[src/rtl/iic_init_sequencer.sv]
// Replays a table of I2C register writes to a byte-level I2C master, one entry
// per burst, with an idle gap between entries and bounded per-entry retry.
module iic_init_sequencer #(
  parameter int DEPTH      = 32,
  parameter int ADDR_BYTES = 2,
  parameter int DATA_BYTES = 1,
  parameter int GAP_CYCLES = 24000,
  parameter int MAX_RETRY  = 3,
  localparam int NB        = ADDR_BYTES + DATA_BYTES,
  localparam int WORD_W    = 8 * NB,
  localparam int IW        = $clog2(DEPTH)
) (
  input  logic              clk_i,
  input  logic              rst_i,
  input  logic [6:0]        dev_addr_i,
  input  logic [IW:0]       len_i,
  input  logic              start_i,
  input  logic              abort_i,
  input  logic              tbl_we_i,
  input  logic [IW-1:0]     tbl_addr_i,
  input  logic [WORD_W-1:0] tbl_wdata_i,
  output logic              stb_o,
  output logic [7:0]        a_o,
  output logic [7:0]        d_o,
  input  logic              done_i,
  input  logic              err_i,
  output logic              busy_o,
  output logic              done_o,
  output logic              fail_o,
  output logic [IW-1:0]     idx_o,
  output logic [3:0]        retry_o
);

  localparam int GW = (GAP_CYCLES > 1) ? $clog2(GAP_CYCLES) : 1;
  localparam int BW = 3;
  localparam logic [IW:0]   DEPTH_W   = (IW+1)'(DEPTH);
  localparam logic [GW-1:0] GAP_LD    = GW'(GAP_CYCLES - 1);
  localparam logic [BW-1:0] LAST_B    = BW'(NB - 1);
  localparam logic [3:0]    RETRY_MAX = 4'(MAX_RETRY);

  // state | meaning
  // IDLE  | waiting for start after reset
  // FETCH | reading the current entry from the table
  // SEND  | streaming entry bytes, stb_o high
  // GAP   | idle spacing before next entry or before a retry
  // DONE  | all entries sent, done_o high
  // FAIL  | retries exhausted or aborted, fail_o high
  typedef enum logic [2:0] {S_IDLE, S_FETCH, S_SEND, S_GAP, S_DONE, S_FAIL} state_t;

  logic [WORD_W-1:0] mem_q [DEPTH];

  state_t            state_q, state_d;
  logic [IW-1:0]     idx_q, idx_d;
  logic [IW:0]       len_q, len_d;
  logic [6:0]        dev_q, dev_d;
  logic [WORD_W-1:0] word_q, word_d;
  logic [BW-1:0]     bcnt_q, bcnt_d;
  logic [GW-1:0]     gap_q, gap_d;
  logic [3:0]        retry_q, retry_d;
  logic              abort_q, abort_d;
  logic              resend_q, resend_d;

  logic [IW:0]       len_clamp;
  logic [IW:0]       idx_next;
  logic [7:0]        cur_byte;
  logic              busy;

  assign busy      = state_q inside {S_FETCH, S_SEND, S_GAP};
  assign len_clamp = (len_i > DEPTH_W) ? DEPTH_W : len_i;
  assign idx_next  = {1'b0, idx_q} + (IW+1)'(1);

  always_ff @(posedge clk_i) begin
    if (tbl_we_i && !busy) mem_q[tbl_addr_i] <= tbl_wdata_i;
  end

  // Word stays intact during SEND so a retry can restart from byte 0 without a refetch.
  always_comb begin
    cur_byte = 8'h00;
    for (int i = 0; i < NB; i++) begin
      if (bcnt_q == BW'(i)) cur_byte = word_q[8*(NB-1-i) +: 8];
    end
  end

  always_comb begin
    state_d  = state_q;
    idx_d    = idx_q;
    len_d    = len_q;
    dev_d    = dev_q;
    word_d   = word_q;
    bcnt_d   = bcnt_q;
    gap_d    = gap_q;
    retry_d  = retry_q;
    abort_d  = abort_q;
    resend_d = resend_q;
    case (state_q)
      S_IDLE, S_DONE, S_FAIL: begin
        if (start_i) begin
          dev_d    = dev_addr_i;
          len_d    = len_clamp;
          idx_d    = '0;
          retry_d  = '0;
          abort_d  = 1'b0;
          resend_d = 1'b0;
          state_d  = (len_clamp == '0) ? S_DONE : S_FETCH;
        end
      end
      S_FETCH: begin
        if (abort_i) begin
          state_d = S_FAIL;
        end else begin
          word_d  = mem_q[idx_q];
          bcnt_d  = '0;
          state_d = S_SEND;
        end
      end
      S_SEND: begin
        if (abort_i) abort_d = 1'b1;
        if (done_i) begin
          if (abort_q || abort_i) begin
            state_d = S_FAIL;
          end else if (err_i) begin
            if (retry_q < RETRY_MAX) begin
              retry_d  = retry_q + 4'd1;
              resend_d = 1'b1;
              gap_d    = GAP_LD;
              state_d  = S_GAP;
            end else begin
              state_d = S_FAIL;
            end
          end else if (bcnt_q == LAST_B) begin
            gap_d   = GAP_LD;
            state_d = S_GAP;
          end else begin
            bcnt_d = bcnt_q + BW'(1);
          end
        end
      end
      S_GAP: begin
        if (abort_i) begin
          state_d = S_FAIL;
        end else if (gap_q != '0) begin
          gap_d = gap_q - GW'(1);
        end else if (resend_q) begin
          resend_d = 1'b0;
          bcnt_d   = '0;
          state_d  = S_SEND;
        end else if (idx_next == len_q) begin
          state_d = S_DONE;
        end else begin
          idx_d   = idx_q + IW'(1);
          retry_d = '0;
          state_d = S_FETCH;
        end
      end
      default: state_d = S_IDLE;
    endcase
  end

  always_ff @(posedge clk_i) begin
    if (rst_i) begin
      state_q  <= S_IDLE;
      idx_q    <= '0;
      len_q    <= '0;
      dev_q    <= '0;
      word_q   <= '0;
      bcnt_q   <= '0;
      gap_q    <= '0;
      retry_q  <= '0;
      abort_q  <= 1'b0;
      resend_q <= 1'b0;
    end else begin
      state_q  <= state_d;
      idx_q    <= idx_d;
      len_q    <= len_d;
      dev_q    <= dev_d;
      word_q   <= word_d;
      bcnt_q   <= bcnt_d;
      gap_q    <= gap_d;
      retry_q  <= retry_d;
      abort_q  <= abort_d;
      resend_q <= resend_d;
    end
  end

  assign stb_o   = (state_q == S_SEND);
  assign a_o     = {dev_q, 1'b0};
  assign d_o     = stb_o ? cur_byte : 8'h00;
  assign busy_o  = busy;
  assign done_o  = (state_q == S_DONE);
  assign fail_o  = (state_q == S_FAIL);
  assign idx_o   = idx_q;
  assign retry_o = retry_q;

endmodule
[config.mk]
export PLATFORM = asap7
export DESIGN_NAME = iic_init_sequencer
export DESIGN_NICKNAME = d
export VERILOG_FILES = /design/src/rtl/iic_init_sequencer.sv
export SDC_FILE = /design/constraint.sdc
export NUM_CORES = 1
export LEC_CHECK = 0
export BUFFER_PORTS_ARGS = -buffer_cell BUFx2_ASAP7_75t_R
export CAP_MARGIN = 15
export CORE_ASPECT_RATIO = 1.5
export CORE_MARGIN = 3
export CORE_UTILIZATION = 40
export CORNER = TC
export CTS_CLUSTER_SIZE = 14
export DETAILED_ROUTE_END_ITERATION = 7
export PLACE_DENSITY = 0.57
export SLEW_MARGIN = 30
export SYNTH_ARGS = -nofsm -noshare
export SYNTH_HDL_FRONTEND = slang
export SYNTH_SLANG_ARGS = --single-unit
[constraint.sdc]
# times in ps, capacitances in fF
create_clock -name clk_i -period 863 [get_ports clk_i]
set_clock_uncertainty 20 [all_clocks]
set_input_delay 86.3 -clock clk_i [delete_from_list [all_inputs] [get_ports clk_i]]
set_output_delay 86.3 -clock clk_i [all_outputs]
set_load 1 [all_outputs]
==> results.toml, run 1 <==
[worst_setup_path]
worst-endpoint-arrival_ps = 634
crit_fanout = 44
required_ps = 911
r2r_setup_slack_ps = 278
cp_num_buf_inv = 2
crit_path_start = "idx_o[1]"
r2r_end = "retry_o[1]"
crit_end = "retry_o[1]"
crit_cells = 7
reg2reg_depth = 7
cpMaxStageDelayCell = "DFFHQNx3"
end_kind = "flop"
path_cells = "INVx3 > BUFx3 > OR5x1 > AND3x1 > OR3x1 > AO21x1 > AOI211x1"
critPathMaxStageDelay_ps = 118
r2r-start = "idx_o[1]"
critPathLaunchType = "flop"
crit_type = "flop to flop"
cpLargestDelayFamily = "buffers and inverters"

[global_route]
overflow = 0
groute.usage.overall_pct = 8.61
grt_pass1_vias = 32800
grt_pass1_wl_um = 20500
grt_max_degree = 113

[timing]
hold_viol = 0
max_slew_margin_pct = 17.6
tns_ps = 0
final-setup-viol-count = 0
period_minus_slack_ps = 585
max_freq_ghz = 1.71
max_slew.worst_pin.slew_ps = 264
slew_viol_final = 0
finalCritPeriodShare_pct = 67.8
rsz0062_at_grt = "no"
hold-worst-slack_ps = 17.9

[cells_and_area]
layout.cells.non_filler = 4826
layout_commonest_cell = "AO21x1"
final_cell_mix = "940 x AO21x1, 833 x DFFHQNx1, 811 x NOR2x1"
syn2layout_area_growth_pct = 4.32
seqCellArea_sq_um = 244
nets = 4435
antennaDiodeCount = 0
fillers = 6985
design_area_sq_um = 598
multi_input_area_sq_um = 283
drive_above_1_share_pct = 19.3

[place]
placedCellCount = 4731
port_buffers = 76
placed_area_sq_um = 565
gp_congestion = 0.567
dpl.hpwl_um = 8540

[clock_tree]
cts_hold_buffers = 0
cts.sinks = 837
htree_levels = 3
cts_tree = "done"
path_clk_slew_ps = 13
cts_resized = 0
clock_latency_ps = 91
ctsLongestPathBuffers = 3
cts_buffers = 69
root_buffer = "BUFx16f"
postCtsSetupRepairBufs = 0

[synthesis]
synthArstFlopShare_pct = 0
synth_fa_ha_area_share_pct = 0
syn_area_sq_um = 574
ys_warn_count = 1
synth_comb_area_leader = "compound AO/OA/AOI/OAI gates"
ys_seq_area_share_pct = 42.5
ys_types = 40
ys.flop_type = "DFFHQNx1"
synth-simple-area-share_pct = 22.8
ys_ff_latch = 837
synth_nets = 4638
synth_cells = 4589
synth_compound_area_share_pct = 26.2
synth_area_per_cell_sq_um = 0.125
synth-xor-area-share_pct = 0.168

[detailed_routing]
post-route-drc-count = 0
wl_m2_um = 5690
vias_per_cell = 7.91
dr_wl_m4_um = 911
avgRoutedWirePerCell_um = 2.98
m3WireLength_um = 7480
wirelength_um = 14400
firstDrtPassIters = 4
ant_nets = 0
drt_iter0_markers = 830
vias = 38200

[power]
irDropWorstVdd_v = 0.00262
powerDensity_nw_per_um2 = 9000
total_leakage_power_nw = 507
totalPowerFinal_w = 0.00539

[flow_run]
cap_violations = 0

[run_status]
status = "finished, final reports clean"

[floorplan]
io-pin-count = 78
rows = 170
die_x_um = 36.9
die_area_sq_um = 1930
die_y_um = 52.4
initial_core_util_pct = 40.5
core-area_sq_um = 1420

[worst_hold_path]
hp-class = "primary input to flop"
==> flip-flops by register name, indices dropped and copies added, names as in the netlist <==
register  flops
state_q       3
len_q         6
mem_q       768
abort_q       1
retry_o       4
gap_q        15
dev_q         7
resend_q      1
word_q       24
idx_o         5
bcnt_q        3
==> logic make-up (layout without fill, tap and decap cells) <==
| group | after synthesis | in the layout |
|---|---|---|
| AO/OA/AOI/OAI | 1509 | 1509 |
| buffers and inverters | 747 | 558 |
| AND/OR/NAND/NOR | 1489 | 1489 |
| XOR/XNOR | 6 | 6 |
| other | 1 | 1 |
| flip-flops | 837 | 837 |
==> worst min-delay path, stage by stage <==
cell    delay, ps
BUFx2          16
AND3x1         15
OA21x2         22
==> Yosys cell counts, types with 2 or more instances <==
| master | count | share of area [%] |
|---|---|---|
| AO32x1 | 4 | 0.081 |
| OR4x1 | 14 | 0.25 |
| AOI21x1 | 18 | 0.37 |
| XOR2x2 | 4 | 0.11 |
| AOI221x1 | 9 | 0.32 |
| INVx1 | 324 | 2.5 |
| OA211x2 | 332 | 6.8 |
| OA22x2 | 2 | 0.051 |
| AND4x1 | 9 | 0.16 |
| BUFx3 | 88 | 1.3 |
| OR2x2 | 27 | 0.41 |
| NAND2x1 | 299 | 4.6 |
| AO222x2 | 14 | 0.43 |
| OR5x1 | 4 | 0.081 |
| XNOR2x2 | 2 | 0.056 |
| DFFHQNx1 | 837 | 43 |
| NOR2x1 | 811 | 12 |
| AOI211x1 | 13 | 0.40 |
| OA21x2 | 79 | 1.4 |
| AND2x2 | 143 | 2.2 |
| AND3x1 | 65 | 0.99 |
| BUFx6f | 3 | 0.076 |
| AO221x1 | 12 | 0.30 |
| AO21x1 | 940 | 14 |
| OR3x1 | 107 | 1.6 |
| BUFx4f | 11 | 0.22 |
| AND5x1 | 6 | 0.12 |
| OAI21x1 | 80 | 1.6 |
| BUFx2 | 320 | 4.1 |
| AOI22x1 | 2 | 0.051 |
==> layout make-up <==
cell class / count / share of cell area, %
multi-input cells: 3004 / 47.2
clock inverters: 1 / 0.0244
flip-flops and latches: 837 / 40.8
inverters: 325 / 2.39
tie cells: 1 / 0.00731
clock buffers: 84 / 5.19
well taps: 426 / 2.08
repair buffers: 148 / 2.29
==> layer usage <==
layer / track usage, % / up-vias / part of all wire [%]
M1: - / 14800 / -
M2: 19.2 / 21700 / 40
M3: 19.0 / 1512 / 52
M4: 1.36 / 163 / 6.3
M5: 1.77 / 0 / 2.2
M6: 0 / 0 / 0
M7: 0 / - / 0
==> where the power goes <==
part	internal, W	switching (W)
sequential	0.00214	0.000409
combinational	0.000990	0.000614
clock	0.000807	0.000431
==> worst min-delay path by stage <==
| stage | startpoint | endpoint | depth (start not counted) | slack, ps |
|---|---|---|---|---|
| 3_3_place_gp | retry_o[2] | retry_o[2] | 1 | 39 |
| 5_1_grt | len_i[2] | len_q[2] | 3 | 9 |
| 2_1_floorplan | retry_o[2] | retry_o[2] | 1 | 35 |
| 3_5_place_dp | retry_o[3] | retry_o[3] | 1 | 39 |
| 6_report | len_i[2] | len_q[2] | 3 | 18 |
| 4_1_cts | len_i[3] | len_q[3] | 3 | 7 |
==> through the flow <==
| stage | utilization, % | worst slack [ps] |
|---|---|---|
| final | 42.2 | 278 |
| after floorplan | - | 516 |
| after detailed placement | 39.9 | 298 |
| after global routing | 42.2 | 261 |
| after global placement | 39.9 | 302 |
| after CTS | 42.1 | 293 |
Power figures use the tool's default switching activity.
==> run 2, diff against run 1 <==
- clock period: 863 -> 540 ps (I/O delays scaled with it)
==> results.toml, run 2 (synthesized netlist as in run 1, its figures left out) <==
[worst_setup_path]
critPathMaxStageDelay_ps = 87
worst-endpoint-arrival_ps = 427
end_kind = "primary output"
required_ps = 466
cpMaxStageDelayCell = "DFFHQNx1"
path_cells = "INVx1 > OR3x2 > INVx3 > AND2x2 > OA21x2 > BUFx2"
crit_type = "flop to primary output"
critPathLaunchType = "flop"
crit_fanout = 13

[timing]
hold-worst-slack_ps = 10.1
max_slew.worst_pin.slew_ps = 208
final-setup-viol-count = 0
finalCritPeriodShare_pct = 92.8
hold_viol = 0
rsz0062_at_grt = "no"
max_slew_margin_pct = 35.0
slew_viol_final = 0
period_minus_slack_ps = 501
max_freq_ghz = 2.00
tns_ps = 0

[place]
gp_congestion = 0.561
dpl.hpwl_um = 8880
port_buffers = 76

[cells_and_area]
largest_reg_flops = 768
largestRegisters = "mem_q x768, word_q x24, gap_q x15"
regMostFlops = "mem_q"
nets = 4506
drive_above_1_share_pct = 20.6
final_cell_mix = "940 x AO21x1, 833 x DFFHQNx1, 811 x NOR2x1"
antennaDiodeCount = 0
syn2layout_area_growth_pct = 5.92
layout_commonest_cell = "AO21x1"
fillers = 7007

[clock_tree]
cts_tree = "done"
path_clk_slew_ps = 13
cts_resized = 0
root_buffer = "BUFx16f"
cts_hold_buffers = 32
ctsLongestPathBuffers = 3
postCtsSetupRepairBufs = 0
clock_latency_ps = 92
htree_levels = 3
cts_buffers = 69
cts.sinks = 837

[worst_hold_path]
hp-class = "primary input to flop"

[detailed_routing]
wl_m2_um = 5740
vias = 38600
firstDrtPassIters = 4
ant_nets = 0
avgRoutedWirePerCell_um = 2.98
post-route-drc-count = 0
vias_per_cell = 7.87
dr_wl_m4_um = 912
m3WireLength_um = 7560
wirelength_um = 14600
drt_iter0_markers = 912

[floorplan]
die_y_um = 52.4
initial_core_util_pct = 40.5
die_area_sq_um = 1930
io-pin-count = 78
rows = 170
die_x_um = 36.9
core-area_sq_um = 1420

[global_route]
grt_max_degree = 156
overflow = 0
grt_pass1_vias = 33700
grt_pass1_wl_um = 20900
groute.usage.overall_pct = 8.74

[power]
total_leakage_power_nw = 527
irDropWorstVdd_v = 0.00451
powerDensity_nw_per_um2 = 14300

[flow_run]
cap_violations = 0

[run_status]
status = "finished, final reports clean"
## run 2: cell types whose count changed in the layout (fill, tap and decap cells not counted)
cell and change:
BUFx6f +20, INVx8 +2, BUFx24 +3, BUFx2 +30
BUFx10 +5, CKINVDCx12 +1, BUFx3 +12
## run 2: final cells by class
type,instances,area [sq um],area share (%)
multi-input cells,3004,283,46.5
flip-flops and latches,837,244,40.2
clock buffers,83,31.4,5.16
repair buffers,219,21.9,3.60
inverters,325,14.3,2.36
well taps,426,12.4,2.04
clock inverters,4,0.816,0.134
tie cells,1,0.0437,0.00720
## run 2: path summary, 6_finish.rpt
path | from | end | slack [ps] | cells after the start
min reg2reg | retry_o[2] | retry_o[2] | 39 | 1
min | tbl_wdata_i[10] | mem_q[20][10] | 10 | 2
max reg2reg | idx_o[0] | word_q[20] | 55 | 7
max | state_q[0] | d_o[5] | 39 | 6
## run 2: metal layers
metal	track usage, %	part of all wire [%]	vias to the layer above
M1	-	-	15000
M2	19.4	39	21800
M3	19.4	52	1530
M4	1.20	6.3	216
M5	1.92	2.6	0
M6	0	0	0
M7	0	0	-
## run 2: worst max-delay path, delay by kind of cell (launching register included)
family / cells / cell delay [ps]
flip-flops: 1 / 87
AND/OR/NAND/NOR: 2 / 103
buffers and inverters: 3 / 106
AO/OA/AOI/OAI: 1 / 31
## run 2: stage by stage
step                      std cells  utilization, %  total power, W  setup WS, ps  cell area (sq um)
after global routing           4899            42.9         0.00892          18.3                608
after CTS                      4896            42.8         0.00868          26.6                606
after detailed placement       4777            40.3         0.00667          98.2                572
after floorplan                4589               -         0.00643           193                574
final                          4899            42.9         0.00866          39.0                608
after global placement         4777            40.3         0.00666           108                572
## run 2: where the power goes
group | switching [W] | internal, W | leakage, nW
Clock | 0.000708 | 0.00131 | 51.6
Sequential | 0.000652 | 0.00342 | 190
Combinational | 0.000982 | 0.00159 | 285
==> run 3, diff against run 2 <==
- clock period: 540 -> 480 ps (I/O delays scaled with it)
==> results.toml, run 3 (synthesized netlist as in run 1, its figures left out) <==
[global_route]
grt_use_m2_pct = 19.5
grtUsagem3_pct = 19.8
grt.busiest_layer = "M3"
grt_max_degree = 106
groute.usage.overall_pct = 8.84
gr-usage-m4_pct = 1.32
grt_pass1_wl_um = 21000
grt_pass1_vias = 33500
overflow = 0

[worst_setup_path]
crit_type = "flop to primary output"
end_kind = "primary output"
required_ps = 412
crit_fanout = 9
worst-endpoint-arrival_ps = 393
critPathLaunchType = "flop"

[clock_tree]
cts_tree = "done"
htree_levels = 3
cts.sinks = 837
clock_latency_ps = 90
root_buffer = "BUFx16f"
cts_buffers = 69
path_clk_slew_ps = 13
ctsLongestPathBuffers = 3

[timing]
rsz0062_at_grt = "no"
period_minus_slack_ps = 461
finalCritPeriodShare_pct = 96.0
final-setup-viol-count = 0
max_slew.worst_pin.slew_ps = 229
max_slew_margin_pct = 28.6
hold_viol = 0
slew_viol_final = 0
tns_ps = 0
finalWorstSetupSlack_ps = 19.4
max_freq_ghz = 2.17

[power]
internal_power_w = 0.00713
total_leakage_power_nw = 532
powerDensity_nw_per_um2 = 16000
p_comb_share_pct = 29.8
clkPwrFrac_pct = 23.3
power.switching_w = 0.00261
p_sw_share_pct = 26.8
p_seq_share_pct = 46.9
irDropWorstVdd_v = 0.00495

[detailed_routing]
firstDrtPassIters = 4
post-route-drc-count = 0
drt_iter0_markers = 838
avgRoutedWirePerCell_um = 2.98
vias_per_cell = 7.81
wl_m2_um = 5730
m3WireLength_um = 7720
ant_nets = 0
dr_wl_m4_um = 955
wirelength_um = 14700
vias = 38600

[cells_and_area]
layout_commonest_cell = "AO21x1"
drive_above_1_share_pct = 21.5
seqCellArea_sq_um = 244
largest_reg_flops = 768
nets = 4555
final_cell_mix = "940 x AO21x1, 832 x DFFHQNx1, 811 x NOR2x1"
syn2layout_area_growth_pct = 6.46
multi_input_area_sq_um = 283
largestRegisters = "mem_q x768, word_q x24, gap_q x15"
regMostFlops = "mem_q"
fillers = 6986
layout.cells.non_filler = 4947
antennaDiodeCount = 0

[worst_hold_path]
hp-class = "primary input to flop"

[place]
gp_congestion = 0.566
port_buffers = 76
dpl.hpwl_um = 9110
placedCellCount = 4805
place_ws_ps = 66.2

[floorplan]
die_y_um = 52.4
die_x_um = 36.9
die_area_sq_um = 1930
io-pin-count = 78
core-area_sq_um = 1420
rows = 170
initial_core_util_pct = 40.5

[flow_run]
cap_violations = 0

[run_status]
status = "finished, final reports clean"
run 3: layout make-up:
class	count	area share [%]
clock buffer	86	5.23
timing repair buffer	268	4.13
tie	1	0.00716
multi-input combinational	3004	46.3
tap	426	2.03
sequential	837	40.0
inverter	325	2.35
run 3: final timing paths:
path | startpoint | end | slack, ps | depth (start not counted)
min | tbl_wdata_i[14] | mem_q[23][14] | 10 | 2
max | state_q[2] | d_o[5] | 19 | 7
min reg2reg | retry_o[3] | retry_o[3] | 40 | 1
max reg2reg | idx_o[1] | word_q[3] | 33 | 6
run 3: power by group through the flow:
| stage | Combinational, W | Clock [W] | Sequential, W |
|---|---|---|---|
| floorplan | 0.00268 | 0 | 0.00455 |
| global placement | 0.00286 | 0 | 0.00463 |
| detailed placement | 0.00287 | 0 | 0.00463 |
| CTS | 0.00290 | 0.00229 | 0.00458 |
| global route | 0.00306 | 0.00235 | 0.00463 |
| finish | 0.00291 | 0.00227 | 0.00457 |
run 3: worst max-delay path, cell delays in order (launching register included):
cell      delay [ps]
DFFHQNx1          78
INVx1             28
BUFx3             33
OR3x2             49
INVx3             22
AND2x2            38
OA21x2            30
BUFx2             20
run 3: repair_timing:
action	CTS	global route
resized for setup	1	1
endpoints found under the setup margin	8	1
setup buffers	0	0
hold buffers	56	0
endpoints found under the hold margin	192	0
pin swaps	0	0
run 3: stage by stage:
step | hold slack (ps) | cell area, sq um | total power [W] | util [%]
CTS | 0.347 | 611 | 0.00977 | 43.1
global placement | 38.5 | 575 | 0.00750 | 40.5
floorplan | 35.1 | 574 | 0.00724 | -
detailed placement | 38.6 | 575 | 0.00751 | 40.5
finish | 9.95 | 611 | 0.00975 | 43.1
global route | 7.93 | 611 | 0.0100 | 43.1
run 3: per-layer routing:
| metal | part of all wire [%] | vias to the layer above |
|---|---|---|
| M1 | - | 15100 |
| M2 | 39 | 21800 |
| M3 | 52 | 1586 |
| M4 | 6.5 | 162 |
| M5 | 2.2 | 0 |
| M6 | 0 | 0 |
| M7 | 0 | - |
